### src/rtl/decode_stage_if.sv
// +--------------------------------------------------------------------+
// | decode_stage_if : fetch-side and execute-side handshake bundles     |
// | Rev 1.0                                                             |
// +--------------------------------------------------------------------+
`default_nettype none

interface decode_stage_if #(
    parameter int DATA_W = 16,
    parameter int PC_W   = 16
);
    logic              in_valid;
    logic              in_ready;
    logic [15:0]       in_instr;
    logic [PC_W-1:0]   in_pc;

    logic              out_valid;
    logic              out_ready;
    logic [PC_W-1:0]   out_pc;
    logic [3:0]        out_opcode;
    logic [3:0]        out_alu_op;
    logic [2:0]        out_rd;
    logic [2:0]        out_rs1;
    logic [2:0]        out_rs2;
    logic [DATA_W-1:0] out_imm;
    logic              out_reg_write;
    logic              out_alu_src2;
    logic              out_mem_write;
    logic              out_mem_to_reg;
    logic              out_reg_src;
    logic              out_branch;
    logic              out_illegal;

    // Stage view: consumes fetch traffic, produces the decoded bundle.
    modport slave (
        input  in_valid, in_instr, in_pc, out_ready,
        output in_ready,
        output out_valid, out_pc, out_opcode, out_alu_op, out_rd, out_rs1, out_rs2,
               out_imm, out_reg_write, out_alu_src2, out_mem_write, out_mem_to_reg,
               out_reg_src, out_branch, out_illegal
    );

    // Environment view: fetch drives the instruction, execute drives ready.
    modport master (
        output in_valid, in_instr, in_pc, out_ready,
        input  in_ready,
        input  out_valid, out_pc, out_opcode, out_alu_op, out_rd, out_rs1, out_rs2,
               out_imm, out_reg_write, out_alu_src2, out_mem_write, out_mem_to_reg,
               out_reg_src, out_branch, out_illegal
    );
endinterface

`default_nettype wire

### src/rtl/decode_stage.sv
// +--------------------------------------------------------------------+
// | decode_stage : registered decode with load-use interlock and flush  |
// | Rev 1.0                                                             |
// +--------------------------------------------------------------------+
`default_nettype none

module decode_stage #(
    parameter int DATA_W     = 16,
    parameter int PC_W       = 16,
    parameter int LOAD_DELAY = 1
) (
    input  wire logic        clk,
    input  wire logic        rst_n,
    input  wire logic        flush,
    output logic [15:0]      perf_stalls,
    decode_stage_if.slave    bus
);
    localparam logic [2:0] c_load_delay = LOAD_DELAY[2:0];

    logic [3:0]        w_opcode, w_alu_op;
    logic [2:0]        w_rd, w_rs1, w_rs2;
    logic [DATA_W-1:0] w_imm;
    logic              w_reg_write, w_alu_src2, w_mem_write, w_mem_to_reg;
    logic              w_reg_src, w_branch, w_illegal;
    logic              w_use_rs1, w_use_rs2, w_use_rd;
    logic              w_held_lw, w_hazard, w_in_xfer, w_out_xfer;
    logic [2:0]        r_ld_rd, r_ld_cnt;

    logic [DATA_W-1:0] w_sext6, w_zext6, w_sext9;
    assign w_sext6 = {{(DATA_W-6){bus.in_instr[5]}}, bus.in_instr[5:0]};
    assign w_zext6 = {{(DATA_W-6){1'b0}}, bus.in_instr[5:0]};
    assign w_sext9 = {{(DATA_W-9){bus.in_instr[8]}}, bus.in_instr[8:0]};

    always_comb begin
        w_opcode     = bus.in_instr[15:12];
        w_rd         = bus.in_instr[11:9];
        w_rs1        = bus.in_instr[8:6];
        w_rs2        = bus.in_instr[5:3];
        w_alu_op     = 4'd0;
        w_imm        = '0;
        w_reg_write  = 1'b0;
        w_alu_src2   = 1'b0;
        w_mem_write  = 1'b0;
        w_mem_to_reg = 1'b0;
        w_reg_src    = 1'b0;
        w_branch     = 1'b0;
        w_illegal    = 1'b0;
        w_use_rs1    = 1'b0;
        w_use_rs2    = 1'b0;
        w_use_rd     = 1'b0;
        case (bus.in_instr[15:12])
            4'h0: begin
                w_reg_write = 1'b1; w_mem_to_reg = 1'b1; w_alu_src2 = 1'b1;
                w_imm = w_sext6; w_use_rs1 = 1'b1;
            end
            4'h1: begin
                w_mem_write = 1'b1; w_alu_src2 = 1'b1;
                w_imm = w_sext6; w_use_rs1 = 1'b1; w_use_rd = 1'b1;
            end
            4'h2, 4'h4, 4'h6, 4'h7: begin
                w_reg_write = 1'b1; w_reg_src = 1'b1;
                w_use_rs1 = 1'b1; w_use_rs2 = 1'b1;
                case (bus.in_instr[14:12])
                    3'd4:    w_alu_op = 4'd2;
                    3'd6:    w_alu_op = 4'd3;
                    3'd7:    w_alu_op = 4'd8;
                    default: w_alu_op = 4'd0;
                endcase
            end
            4'h3, 4'h5, 4'h8, 4'h9: begin
                w_reg_write = 1'b1; w_alu_src2 = 1'b1; w_reg_src = 1'b1;
                w_use_rs1 = 1'b1;
                case (bus.in_instr[15:12])
                    4'h5:    begin w_alu_op = 4'd2; w_imm = w_sext6; end
                    4'h8:    begin w_alu_op = 4'd4; w_imm = w_zext6; end
                    4'h9:    begin w_alu_op = 4'd5; w_imm = w_zext6; end
                    default: begin w_alu_op = 4'd0; w_imm = w_sext6; end
                endcase
            end
            4'hA, 4'hB: begin
                w_branch = 1'b1; w_alu_src2 = 1'b1; w_imm = w_sext9; w_use_rd = 1'b1;
                w_alu_op = bus.in_instr[12] ? 4'd7 : 4'd6;
            end
            default: begin
                // Illegal opcodes travel downstream as an all-zero bundle with only the flag set.
                w_illegal = 1'b1;
                w_opcode  = 4'd0;
                w_rd      = 3'd0;
                w_rs1     = 3'd0;
                w_rs2     = 3'd0;
            end
        endcase
    end

    assign w_held_lw = bus.out_valid && bus.out_mem_to_reg;

    always_comb begin
        w_hazard = 1'b0;
        if (w_use_rs1 && ((w_held_lw && w_rs1 == bus.out_rd) || (r_ld_cnt != 3'd0 && w_rs1 == r_ld_rd)))
            w_hazard = 1'b1;
        if (w_use_rs2 && ((w_held_lw && w_rs2 == bus.out_rd) || (r_ld_cnt != 3'd0 && w_rs2 == r_ld_rd)))
            w_hazard = 1'b1;
        if (w_use_rd && ((w_held_lw && w_rd == bus.out_rd) || (r_ld_cnt != 3'd0 && w_rd == r_ld_rd)))
            w_hazard = 1'b1;
    end

    assign bus.in_ready = rst_n && (!bus.out_valid || bus.out_ready) && !w_hazard && !flush;
    assign w_in_xfer    = bus.in_valid && bus.in_ready;
    assign w_out_xfer   = bus.out_valid && bus.out_ready;

    always_ff @(posedge clk or negedge rst_n) begin
        if (!rst_n) begin
            bus.out_valid      <= 1'b0;
            bus.out_pc         <= '0;
            bus.out_opcode     <= 4'd0;
            bus.out_alu_op     <= 4'd0;
            bus.out_rd         <= 3'd0;
            bus.out_rs1        <= 3'd0;
            bus.out_rs2        <= 3'd0;
            bus.out_imm        <= '0;
            bus.out_reg_write  <= 1'b0;
            bus.out_alu_src2   <= 1'b0;
            bus.out_mem_write  <= 1'b0;
            bus.out_mem_to_reg <= 1'b0;
            bus.out_reg_src    <= 1'b0;
            bus.out_branch     <= 1'b0;
            bus.out_illegal    <= 1'b0;
        end else if (flush) begin
            bus.out_valid <= 1'b0;
        end else if (w_in_xfer) begin
            bus.out_valid      <= 1'b1;
            bus.out_pc         <= bus.in_pc;
            bus.out_opcode     <= w_opcode;
            bus.out_alu_op     <= w_alu_op;
            bus.out_rd         <= w_rd;
            bus.out_rs1        <= w_rs1;
            bus.out_rs2        <= w_rs2;
            bus.out_imm        <= w_imm;
            bus.out_reg_write  <= w_reg_write;
            bus.out_alu_src2   <= w_alu_src2;
            bus.out_mem_write  <= w_mem_write;
            bus.out_mem_to_reg <= w_mem_to_reg;
            bus.out_reg_src    <= w_reg_src;
            bus.out_branch     <= w_branch;
            bus.out_illegal    <= w_illegal;
        end else if (bus.out_ready) begin
            bus.out_valid <= 1'b0;
        end
    end

    // Single pending-load entry; a newer lw simply overwrites it.
    always_ff @(posedge clk or negedge rst_n) begin
        if (!rst_n) begin
            r_ld_rd  <= 3'd0;
            r_ld_cnt <= 3'd0;
        end else if (flush) begin
            r_ld_cnt <= 3'd0;
        end else if (w_out_xfer && bus.out_mem_to_reg) begin
            r_ld_rd  <= bus.out_rd;
            r_ld_cnt <= c_load_delay;
        end else if (r_ld_cnt != 3'd0) begin
            r_ld_cnt <= r_ld_cnt - 3'd1;
        end
    end

    always_ff @(posedge clk or negedge rst_n) begin
        if (!rst_n)
            perf_stalls <= 16'd0;
        else if (bus.in_valid && w_hazard && !flush && perf_stalls != 16'hFFFF)
            perf_stalls <= perf_stalls + 16'd1;
    end
endmodule

`default_nettype wire

### src/flat_wrapper.sv
// flat-port wrapper written by rule: the top's interface ports become plain ports
module decode_stage_flat 
#(
    parameter int DATA_W     = 16,
    parameter int PC_W       = 16,
    parameter int LOAD_DELAY = 1
)
  (clk, rst_n, flush, perf_stalls, bus_in_valid, bus_in_instr, bus_in_pc, bus_out_ready, bus_in_ready, bus_out_valid, bus_out_pc, bus_out_opcode, bus_out_alu_op, bus_out_rd, bus_out_rs1, bus_out_rs2, bus_out_imm, bus_out_reg_write, bus_out_alu_src2, bus_out_mem_write, bus_out_mem_to_reg, bus_out_reg_src, bus_out_branch, bus_out_illegal);
  decode_stage_if #(.DATA_W(DATA_W), .PC_W(PC_W)) bus_i ();
  input  wire logic clk;
  input  wire logic rst_n;
  input  wire logic flush;
  output logic [15:0] perf_stalls;
  input wire logic [$bits(bus_i.in_valid)-1:0] bus_in_valid;
  input wire logic [$bits(bus_i.in_instr)-1:0] bus_in_instr;
  input wire logic [$bits(bus_i.in_pc)-1:0] bus_in_pc;
  input wire logic [$bits(bus_i.out_ready)-1:0] bus_out_ready;
  output wire logic [$bits(bus_i.in_ready)-1:0] bus_in_ready;
  output wire logic [$bits(bus_i.out_valid)-1:0] bus_out_valid;
  output wire logic [$bits(bus_i.out_pc)-1:0] bus_out_pc;
  output wire logic [$bits(bus_i.out_opcode)-1:0] bus_out_opcode;
  output wire logic [$bits(bus_i.out_alu_op)-1:0] bus_out_alu_op;
  output wire logic [$bits(bus_i.out_rd)-1:0] bus_out_rd;
  output wire logic [$bits(bus_i.out_rs1)-1:0] bus_out_rs1;
  output wire logic [$bits(bus_i.out_rs2)-1:0] bus_out_rs2;
  output wire logic [$bits(bus_i.out_imm)-1:0] bus_out_imm;
  output wire logic [$bits(bus_i.out_reg_write)-1:0] bus_out_reg_write;
  output wire logic [$bits(bus_i.out_alu_src2)-1:0] bus_out_alu_src2;
  output wire logic [$bits(bus_i.out_mem_write)-1:0] bus_out_mem_write;
  output wire logic [$bits(bus_i.out_mem_to_reg)-1:0] bus_out_mem_to_reg;
  output wire logic [$bits(bus_i.out_reg_src)-1:0] bus_out_reg_src;
  output wire logic [$bits(bus_i.out_branch)-1:0] bus_out_branch;
  output wire logic [$bits(bus_i.out_illegal)-1:0] bus_out_illegal;
  assign bus_i.in_valid = bus_in_valid;
  assign bus_i.in_instr = bus_in_instr;
  assign bus_i.in_pc = bus_in_pc;
  assign bus_i.out_ready = bus_out_ready;
  assign bus_in_ready = bus_i.in_ready;
  assign bus_out_valid = bus_i.out_valid;
  assign bus_out_pc = bus_i.out_pc;
  assign bus_out_opcode = bus_i.out_opcode;
  assign bus_out_alu_op = bus_i.out_alu_op;
  assign bus_out_rd = bus_i.out_rd;
  assign bus_out_rs1 = bus_i.out_rs1;
  assign bus_out_rs2 = bus_i.out_rs2;
  assign bus_out_imm = bus_i.out_imm;
  assign bus_out_reg_write = bus_i.out_reg_write;
  assign bus_out_alu_src2 = bus_i.out_alu_src2;
  assign bus_out_mem_write = bus_i.out_mem_write;
  assign bus_out_mem_to_reg = bus_i.out_mem_to_reg;
  assign bus_out_reg_src = bus_i.out_reg_src;
  assign bus_out_branch = bus_i.out_branch;
  assign bus_out_illegal = bus_i.out_illegal;
  decode_stage #(.DATA_W(DATA_W), .PC_W(PC_W), .LOAD_DELAY(LOAD_DELAY)) u_core (.clk(clk), .rst_n(rst_n), .flush(flush), .perf_stalls(perf_stalls), .bus(bus_i));
endmodule
### config.mk
export PLATFORM = ihp-sg13g2
export DESIGN_NAME = decode_stage_flat
export DESIGN_NICKNAME = d
export VERILOG_FILES = /design/src/rtl/decode_stage_if.sv /design/src/rtl/decode_stage.sv /design/src/flat_wrapper.sv
export SDC_FILE = /design/constraint.sdc
export NUM_CORES = 1
export LEC_CHECK = 0
export ABC_CLOCK_PERIOD_IN_PS = 2500
export BUFFER_PORTS_ARGS = -buffer_cell sg13g2_buf_2
export CELL_PAD_IN_SITES_DETAIL_PLACEMENT = 0
export CELL_PAD_IN_SITES_GLOBAL_PLACEMENT = 1
export CORE_MARGIN = 20
export CORE_UTILIZATION = 30
export CTS_CLUSTER_SIZE = 8
export DETAILED_ROUTE_END_ITERATION = 6
export GPL_TIMING_DRIVEN = 0
export HOLD_SLACK_MARGIN = 0.15
export MAX_ROUTING_LAYER = Metal4
export PLACE_DENSITY = 0.58
export SYNTH_ARGS = -nofsm -noshare
export SYNTH_HDL_FRONTEND = slang
export SYNTH_SLANG_ARGS = --single-unit
### constraint.sdc
create_clock -name clk -period 2.5 [get_ports clk]
set_clock_uncertainty 0.15 [all_clocks]
set_input_delay 0.5 -clock clk [delete_from_list [all_inputs] [get_ports clk]]
set_output_delay 0.5 -clock clk [all_outputs]
set_load 0.02 [all_outputs]
==> results of run 1 <==
power groups by stage:
stage               logic (mW)  clock network, mW  registers [mW]
CTS                      0.540               1.40            1.78
finish                   0.533               1.37            1.78
global placement         0.499                  0            1.79
floorplan                0.200                  0            1.87
detailed placement       0.524                  0            1.79
global route             0.583               1.44            1.79
cell usage in the layout (no fill, tap or decap), drive strengths merged, types with 5 or more instances in the layout:
master,n
mux2,52
a22oi,6
xor2,8
a21o,6
dfrbpq,71
nand2,19
nor2b,8
nor3,16
nand3,13
buf,192
inv,26
xnor2,13
nand4,11
and2,22
a21oi,5
nor2,21
o21ai,11
critical path, stage by stage:
cell     delay (ps)
buf_8            60
buf_16           70
nand2_2          60
buf_2            90
buf_4           100
a21oi_2          90
nor4_2           50
a22oi_1         120
and4_1          190
buf_8            90
buf_16           60
buf_16           60
and4_1          180
buf_8           100
area by class of cell:
type	count	area [um2]	area share (%)
Buffer	24	406	4.48
Timing Repair Buffer	155	1550	17.1
Sequential cell	71	3480	38.3
Clock inverter	9	49.0	0.540
Multi-Input combinational cell	230	2740	30.2
Clock buffer	17	749	8.26
Inverter	17	92.5	1.02
final timing paths:
| kind | start | endpoint | slack, ps | cells after the start |
|---|---|---|---|---|
| worst max-delay path | bus_in_instr[15] | bus_in_ready | 30 | 14 |
| worst min-delay path | u_core.perf_stalls[11] | u_core.perf_stalls[11] | 150 | 1 |
| worst max register to register | u_core.bus.out_rd[1] | u_core.bus.out_alu_op[1] | 250 | 16 |
| worst min register to register | u_core.perf_stalls[11] | u_core.perf_stalls[11] | 150 | 1 |
| max in group asynchronous | rst_n | u_core.perf_stalls[7] | 1290 | 4 |
| min in group asynchronous | rst_n | u_core.bus.out_rd[1] | 440 | 2 |
routing by layer:
metal   up-vias  wire length (um)  GRT usage, %
Metal4        0               147             0
Metal1     1590                 -             -
Metal3       25              7850          10.8
Metal5        -                 0             -
Metal2     1383              7910          13.8
kinds of logic (layout without fill, tap and decap cells):
family,count (synthesis),after routing,synth area share (%)
simple gates,128,128,17.3
flops,71,71,52.6
mux,52,52,14.3
buf+inv,42,222,6.64
compound gates,29,29,4.55
xor+xnor,21,21,4.61
stage by stage:
step	area (um2)	TNS, ps	instances	util (%)
global route	9070	-43.7	523	42.7
finish	9070	0	523	42.7
floorplan	6610	0	343	-
detailed placement	7800	-11940	480	36.7
global placement	7580	-181	450	35.7
CTS	8980	0	519	42.3
what timing repair did:
| item | 4_1_cts | 5_1_grt |
|---|---|---|
| hold endpoints to repair | 4 | 0 |
| pin swaps | 13 | 9 |
| setup buffers | 10 | 5 |
| hold buffers | 4 | 0 |
| resized for setup | 35 | 15 |
| endpoints found under the setup margin | 7 | 1 |
==> results.toml, run 1 <==
[run_status]
status = "finished, violations left"
violations = "fanout limit"

[synthesis]
ys_ff_latch = 71
synthesis.nets = 380
ys_types = 28
ys_seq_area_share_pct = 52.6
yosys-top-cells-count = "71 x dfrbpq_1, 52 x mux2_1, 22 x and2_1"
synth_most_common_cell = "dfrbpq_1"
synth_flop_cell = "dfrbpq_1"
synth.area.top_cells = "dfrbpq_1 53%, mux2_1 14%, and2_1 3.0%"
netlist.top_cell.by_area = "dfrbpq_1"
synth.avg_cell_area_um2 = 19.3
syn_inst = 343
ys_warn_count = 1
netlist_area_um2 = 6610
yosys.area.top_type_share_pct = 52.6

[critical_path]
critical_path_class = "in -> out"
cp.required_ps = 1850
cp_max_fo = 8
startpoint_type = "input pin"
arrival_ps = 1820
cp-end-kind = "output pin"

[pwr]
p_clk_share_pct = 37.3
leakagePower_nw = 831
p_per_area_nw_per_um2 = 406
swShare_pct = 20.0
p_total_mw = 3.68
p_switching_mw = 0.736
power_frac_comb_pct = 14.5
p_seq_share_pct = 48.3
p_int_mw = 2.94
ir_drop_uv = 5490

[sta]
hold_viol = 0
fin_crit_sh_pct = 98.9
clock.fmax_ghz = 0.404
fin_crit_ps = 2470
hold_ws_ps = 151
slew-limit-headroom_pct = 87.4
setup-violations-final = 0
fin_ws_ps = 26.8
drv_fanout = 1
slew_viol_final = 0
rsz0062_at_grt = "true"
worst_pin_slew_ps = 316

[place]
dp_hpwl_mm = 12.3
dp_slack_ps = -582
place_congestion = 0.685
port_buffers = 107

[global_routing]
grt_pass1_wl_mm = 23.8
grt.total_usage_pct = 8.44
grt_pass1_vias = 3259
antenna_found_initial = 0
grt-ovfl-total = 0
grt_max_degree = 17

[flow_run]
maxCapViolations = 0

[finish]
diodes = 0
top_regs = "u_core.bus.out_pc (16), u_core.perf_stalls (16), u_core.bus.out_imm (9)"
area_growth_pct = 37.2
final_nets = 553
drive_gt1_share_pct = 30.6
nFillCells = 1285

[drt]
via_count = 2998
wl_mm = 15.9
first_pass_iters = 4
ant_nets = 0
remaining_drc_errors = 0
wl_per_cell_um = 30.4
avgViaCountPerCell = 5.73
first_iter_violations = 131

[floorplan]
die_w_um = 188
tapCellCount = 0
io-pin-count = 111
start_util_pct = 31.1
row_count = 38
core-area_um2 = 21200
fp.dieArea_um2 = 35500
die_y_um = 188

[cts]
insertion_delay_ps = 290
numCtsBuffers = 17
path_clk_slew_ps = 30
cts_tree = "done"
htreeDepth = 4
clkSinkCount = 71
root_buffer = "buf_8"
clockBufferDepth = 2

[worst_hold_path]
min_path_type = "reg -> reg"
Power figures use the tool's default switching activity.
==> inputs of run 2 (changes only) <==
--- a/config.mk
+++ b/config.mk
@@ -7,16 +7,17 @@
 export LEC_CHECK = 0
 export ABC_CLOCK_PERIOD_IN_PS = 2500
 export BUFFER_PORTS_ARGS = -buffer_cell sg13g2_buf_2
+export CAP_MARGIN = 20
 export CELL_PAD_IN_SITES_DETAIL_PLACEMENT = 0
 export CELL_PAD_IN_SITES_GLOBAL_PLACEMENT = 1
 export CORE_MARGIN = 20
-export CORE_UTILIZATION = 30
+export CORE_UTILIZATION = 29
 export CTS_CLUSTER_SIZE = 8
 export DETAILED_ROUTE_END_ITERATION = 6
 export GPL_TIMING_DRIVEN = 0
 export HOLD_SLACK_MARGIN = 0.15
 export MAX_ROUTING_LAYER = Metal4
-export PLACE_DENSITY = 0.58
+export PLACE_DENSITY = 0.56
 export SYNTH_ARGS = -nofsm -noshare
 export SYNTH_HDL_FRONTEND = slang
 export SYNTH_SLANG_ARGS = --single-unit
==> run 2 against run 1 <==
Compared with the run above: die area up 2.7%; count of clock-buffer cells in the layout unchanged; global-route usage shrank 0.21 points; sequential power barely moved; the flow still finishes with violations (fanout limit); sequential share of layout area grew 0.061 points; critical path depth is 1 lower; critical endpoint unchanged; total power about the same; via count down 0.13%; final cell count up 0.76%; maximum frequency down 0.28%; cell area is 0.16% lower; wire length is essentially flat.
==> results.toml, run 2 (synthesis gave the netlist of run 1 again) <==
[sta]
setup-violations-final = 0
worst_pin_slew_ps = 341
rsz0062_at_grt = "true"
fin_crit_sh_pct = 99.2
slew-limit-headroom_pct = 86.4
clock.fmax_ghz = 0.403
slew_viol_final = 0
hold_ws_ps = 150
fin_ws_ps = 19.8
hold_viol = 0
fin_crit_ps = 2480
drv_fanout = 1

[finish]
nFillCells = 1376
diodes = 0
layout_commonest_cell = "buf_2"
drive_gt1_share_pct = 29.0
layout_common_cells = "111 x buf_2, 71 x dfrbpq_1, 52 x mux2_1"
final_nets = 557
area_growth_pct = 37.0
top_regs = "u_core.bus.out_pc (16), u_core.perf_stalls (16), u_core.bus.out_imm (9)"

[drt]
first_iter_violations = 110
routed-wl-metal4_um = 105
avgViaCountPerCell = 5.68
first_pass_iters = 4
wl_mm = 15.9
ant_nets = 0
wl_per_cell_um = 30.2
via_count = 2994
drt-metal2-wl_mm = 7.93
highest_layer = "Metal4"
dr_wl_metal3_mm = 7.89
remaining_drc_errors = 0

[critical_path]
cp.required_ps = 1850
startpoint_type = "input pin"
r2r_cells = 12
cp_max_fo = 8
r2r_end = "u_core.bus.out_rd[0]"
arrival_ps = 1830
critical_path_class = "in -> out"
crit_start = "bus_in_instr[15]"
r2r_setup_slack_ps = 320
crit_path_end = "bus_in_ready"
r2r-start = "u_core.bus.out_rd[1]"
cp-end-kind = "output pin"

[worst_hold_path]
min_path_type = "reg -> reg"

[global_routing]
antenna_found_initial = 0
grt-ovfl-total = 0
grt.total_usage_pct = 8.23
grt_pass1_vias = 3257
grt_pass1_wl_mm = 23.5
grt_max_degree = 17

[floorplan]
io-pin-count = 111
fp.dieArea_um2 = 36500
row_count = 39
core-area_um2 = 22200
tapCellCount = 0
die_y_um = 191
start_util_pct = 29.8
die_w_um = 191

[cts]
clockBufferDepth = 2
clkSinkCount = 71
htreeDepth = 4
numCtsBuffers = 17
root_buffer = "buf_8"
path_clk_slew_ps = 30
cts_tree = "done"
insertion_delay_ps = 300

[place]
port_buffers = 107
place_congestion = 0.692
dp_slack_ps = -557
dp_hpwl_mm = 12.4

[flow_run]
maxCapViolations = 0

[run_status]
status = "finished, violations left"
violations = "fanout limit"

[pwr]
ir_drop_uv = 7270
p_per_area_nw_per_um2 = 406
leakagePower_nw = 889
## run 2: per-stage QoR
step	power (mW)	instances	area (um2)	utilization (%)	TNS (ps)
after floorplan	2.07	343	6610	-	0
after global placement	2.29	450	7580	34.1	-190
after detailed placement	2.31	480	7800	35.1	-12440
after CTS	3.71	514	8850	39.8	0
after global routing	3.82	527	9060	40.8	-87.7
final	3.68	527	9060	40.8	0
## run 2: worst max-delay path, stage by stage
cell     delay, ps
buf_8           60
buf_16          60
nand2_2         60
buf_2          100
buf_4          100
a21oi_1        100
nor4_2          60
a22oi_1        130
and4_2         230
buf_8           90
buf_16          70
and4_1         160
buf_8           90
## run 2: how the worst min path moves through the flow
stage                           start                      to  slack (ps)  cells after the start
6_report        u_core.perf_stalls[9]   u_core.perf_stalls[9]         150                      1
5_1_grt         u_core.perf_stalls[9]   u_core.perf_stalls[9]         160                      1
4_1_cts         u_core.perf_stalls[9]   u_core.perf_stalls[9]         150                      1
3_5_place_dp   u_core.perf_stalls[10]  u_core.perf_stalls[10]         130                      1
3_3_place_gp       u_core.r_ld_cnt[2]      u_core.r_ld_cnt[2]         130                      2
2_1_floorplan      u_core.r_ld_cnt[2]      u_core.r_ld_cnt[2]         110                      2
## run 2: per-layer routing
layer,GRT usage (%),vias to the layer above
Metal1,-,1593
Metal5,-,-
Metal2,13.5,1381
Metal3,10.5,20
Metal4,0,0
## run 2: power breakdown
group          internal (mW)  total, mW  switching (mW)
combinational          0.254      0.531           0.277
clock                  0.967       1.37           0.406
sequential              1.72       1.78          0.0565
total                   2.94       3.68           0.740
## run 2: final cells by class
| cell class | instances | area [um2] | share of cell area [%] |
|---|---|---|---|
| Inverter | 17 | 92.5 | 1.02 |
| Clock inverter | 9 | 49.0 | 0.541 |
| Timing Repair Buffer | 160 | 1590 | 17.6 |
| Sequential cell | 71 | 3480 | 38.4 |
| Clock buffer | 17 | 749 | 8.27 |
| Buffer | 23 | 361 | 3.99 |
| Multi-Input combinational cell | 230 | 2740 | 30.2 |
## run 2: repair_timing
item                                    4_1_cts  5_1_grt
pin swaps                                    11        9
endpoints found under the setup margin        9       21
resized for setup                            26       12
hold buffers                                  5        0
endpoints found under the hold margin         5        0
setup buffers                                 4       14
==> inputs of run 3 (changes only) <==
--- a/config.mk
+++ b/config.mk
@@ -10,6 +10,7 @@
 export CAP_MARGIN = 20
 export CELL_PAD_IN_SITES_DETAIL_PLACEMENT = 0
 export CELL_PAD_IN_SITES_GLOBAL_PLACEMENT = 1
+export CORE_ASPECT_RATIO = 0.5
 export CORE_MARGIN = 20
 export CORE_UTILIZATION = 29
 export CTS_CLUSTER_SIZE = 8
==> run 3 against run 2 <==
Compared with the run above: the flow finishes with violations (fanout limit, setup timing); worst hold slack lost 7.8 ps; non-clock buffer count shrank 4; first-iteration DRC count grew 55%; largest power group unchanged; core utilization grew 0.79 points; highest routed layer unchanged.
==> results.toml, run 3 (synthesis gave the netlist of run 1 again) <==
[pwr]
p_per_area_nw_per_um2 = 408
ir_drop_uv = 4440
leakagePower_nw = 863
p_total_mw = 3.68

[sta]
hold_ws_ps = 142
hold_viol = 0
slew_viol_final = 0
slew-limit-headroom_pct = 86.8
setup-violations-final = 1
setup_tns_ps = -1.92
rsz0062_at_grt = "true"
drv_fanout = 1
fin_crit_ps = 2500
worst_pin_slew_ps = 330
clock.fmax_ghz = 0.400
fin_ws_ps = -1.92
fin_crit_sh_pct = 100

[cts]
root_buffer = "buf_8"
clkSinkCount = 71
path_clk_slew_ps = 30
htreeDepth = 4
cts_tree = "done"
numCtsBuffers = 17
clockBufferDepth = 2
insertion_delay_ps = 290

[floorplan]
io-pin-count = 111
core-area_um2 = 21800
start_util_pct = 30.4
fp.dieArea_um2 = 37200
row_count = 27
die_w_um = 254
tapCellCount = 0
die_y_um = 147

[drt]
routed-wl-metal4_um = 217
dr_wl_metal3_mm = 6.63
avgViaCountPerCell = 5.68
first_pass_iters = 4
first_iter_violations = 170
wl_mm = 16.0
ant_nets = 0
highest_layer = "Metal4"
wl_per_cell_um = 30.5
remaining_drc_errors = 0
via_count = 2969
drt-metal2-wl_mm = 9.10

[finish]
area_growth_pct = 36.7
nFillCells = 1330
design_area_um2 = 9040
seqCellArea_um2 = 3480
diodes = 0
finalNonFillerCells = 523
layout_commonest_cell = "buf_2"
layout_common_cells = "110 x buf_2, 71 x dfrbpq_1, 52 x mux2_1"
final_nets = 553
final_util_pct = 41.5
drive_gt1_share_pct = 29.1
multiInputGateArea_um2 = 2710
top_regs = "u_core.bus.out_pc (16), u_core.perf_stalls (16), u_core.bus.out_imm (9)"

[critical_path]
arrival_ps = 1850
startpoint_type = "input pin"
cp_max_fo = 8
cp.required_ps = 1850
cp-end-kind = "output pin"
r2r_setup_slack_ps = 240
critical_path_class = "in -> out"

[global_routing]
grt_pass1_wl_mm = 23.9
antenna_found_initial = 0
grt.total_usage_pct = 7.99
grt-ovfl-total = 0
grt_pass1_vias = 3262
grt_max_degree = 17

[place]
port_buffers = 107
dp_hpwl_mm = 12.7
place_congestion = 0.614
numPlacedInstances = 481
dp_slack_ps = -663
place_area_um2 = 7810

[run_status]
violations = "fanout limit, setup timing"
status = "finished, violations left"

[worst_hold_path]
min_path_type = "reg -> reg"

[flow_run]
maxCapViolations = 0
[run 3: where the power goes]
| part | internal (mW) | switching (mW) |
|---|---|---|
| clock | 0.967 | 0.412 |
| combinational | 0.254 | 0.277 |
| sequential | 1.72 | 0.0548 |
| total | 2.94 | 0.744 |
[run 3: final cells by class]
cell class	instances	share of cell area (%)
Sequential cell	71	38.5
Multi-Input combinational cell	230	30.0
Timing Repair Buffer	155	17.1
Clock buffer	17	8.29
Buffer	24	4.50
Inverter	17	1.02
Clock inverter	9	0.542
[run 3: what timing repair did]
action / in CTS / in global routing
endpoints found under the hold margin: 3 / 0
endpoints found under the setup margin: 23 / 9
hold buffers: 3 / 0
setup buffers: 2 / 12
pin swaps: 5 / 6
resized for setup: 25 / 13
[run 3: metal layers]
layer | track usage (%) | vias up
Metal2 | 14.7 | 1360
Metal3 | 8.99 | 31
Metal4 | 0 | 0
Metal5 | - | -
Metal1 | - | 1578
[run 3: critical path, stage by stage]
cell	delay, ps
buf_8	60
buf_16	70
and2_2	90
buf_8	80
buf_16	70
o21ai_1	90
nand3_1	120
a22oi_1	100
and4_1	200
buf_8	90
buf_16	70
buf_16	60
and4_1	140
buf_8	90
[run 3: worst paths after layout]
check / from / depth (start not counted) / endpoint
max: bus_in_instr[14] / 14 / bus_in_ready
min reg2reg: u_core.r_ld_cnt[2] / 2 / u_core.r_ld_cnt[2]
min in group asynchronous: rst_n / 3 / u_core.bus.out_opcode[3]
min: u_core.r_ld_cnt[2] / 2 / u_core.r_ld_cnt[2]
max reg2reg: u_core.bus.out_rd[1] / 16 / u_core.bus.out_alu_op[0]
max in group asynchronous: rst_n / 5 / u_core.bus.out_branch
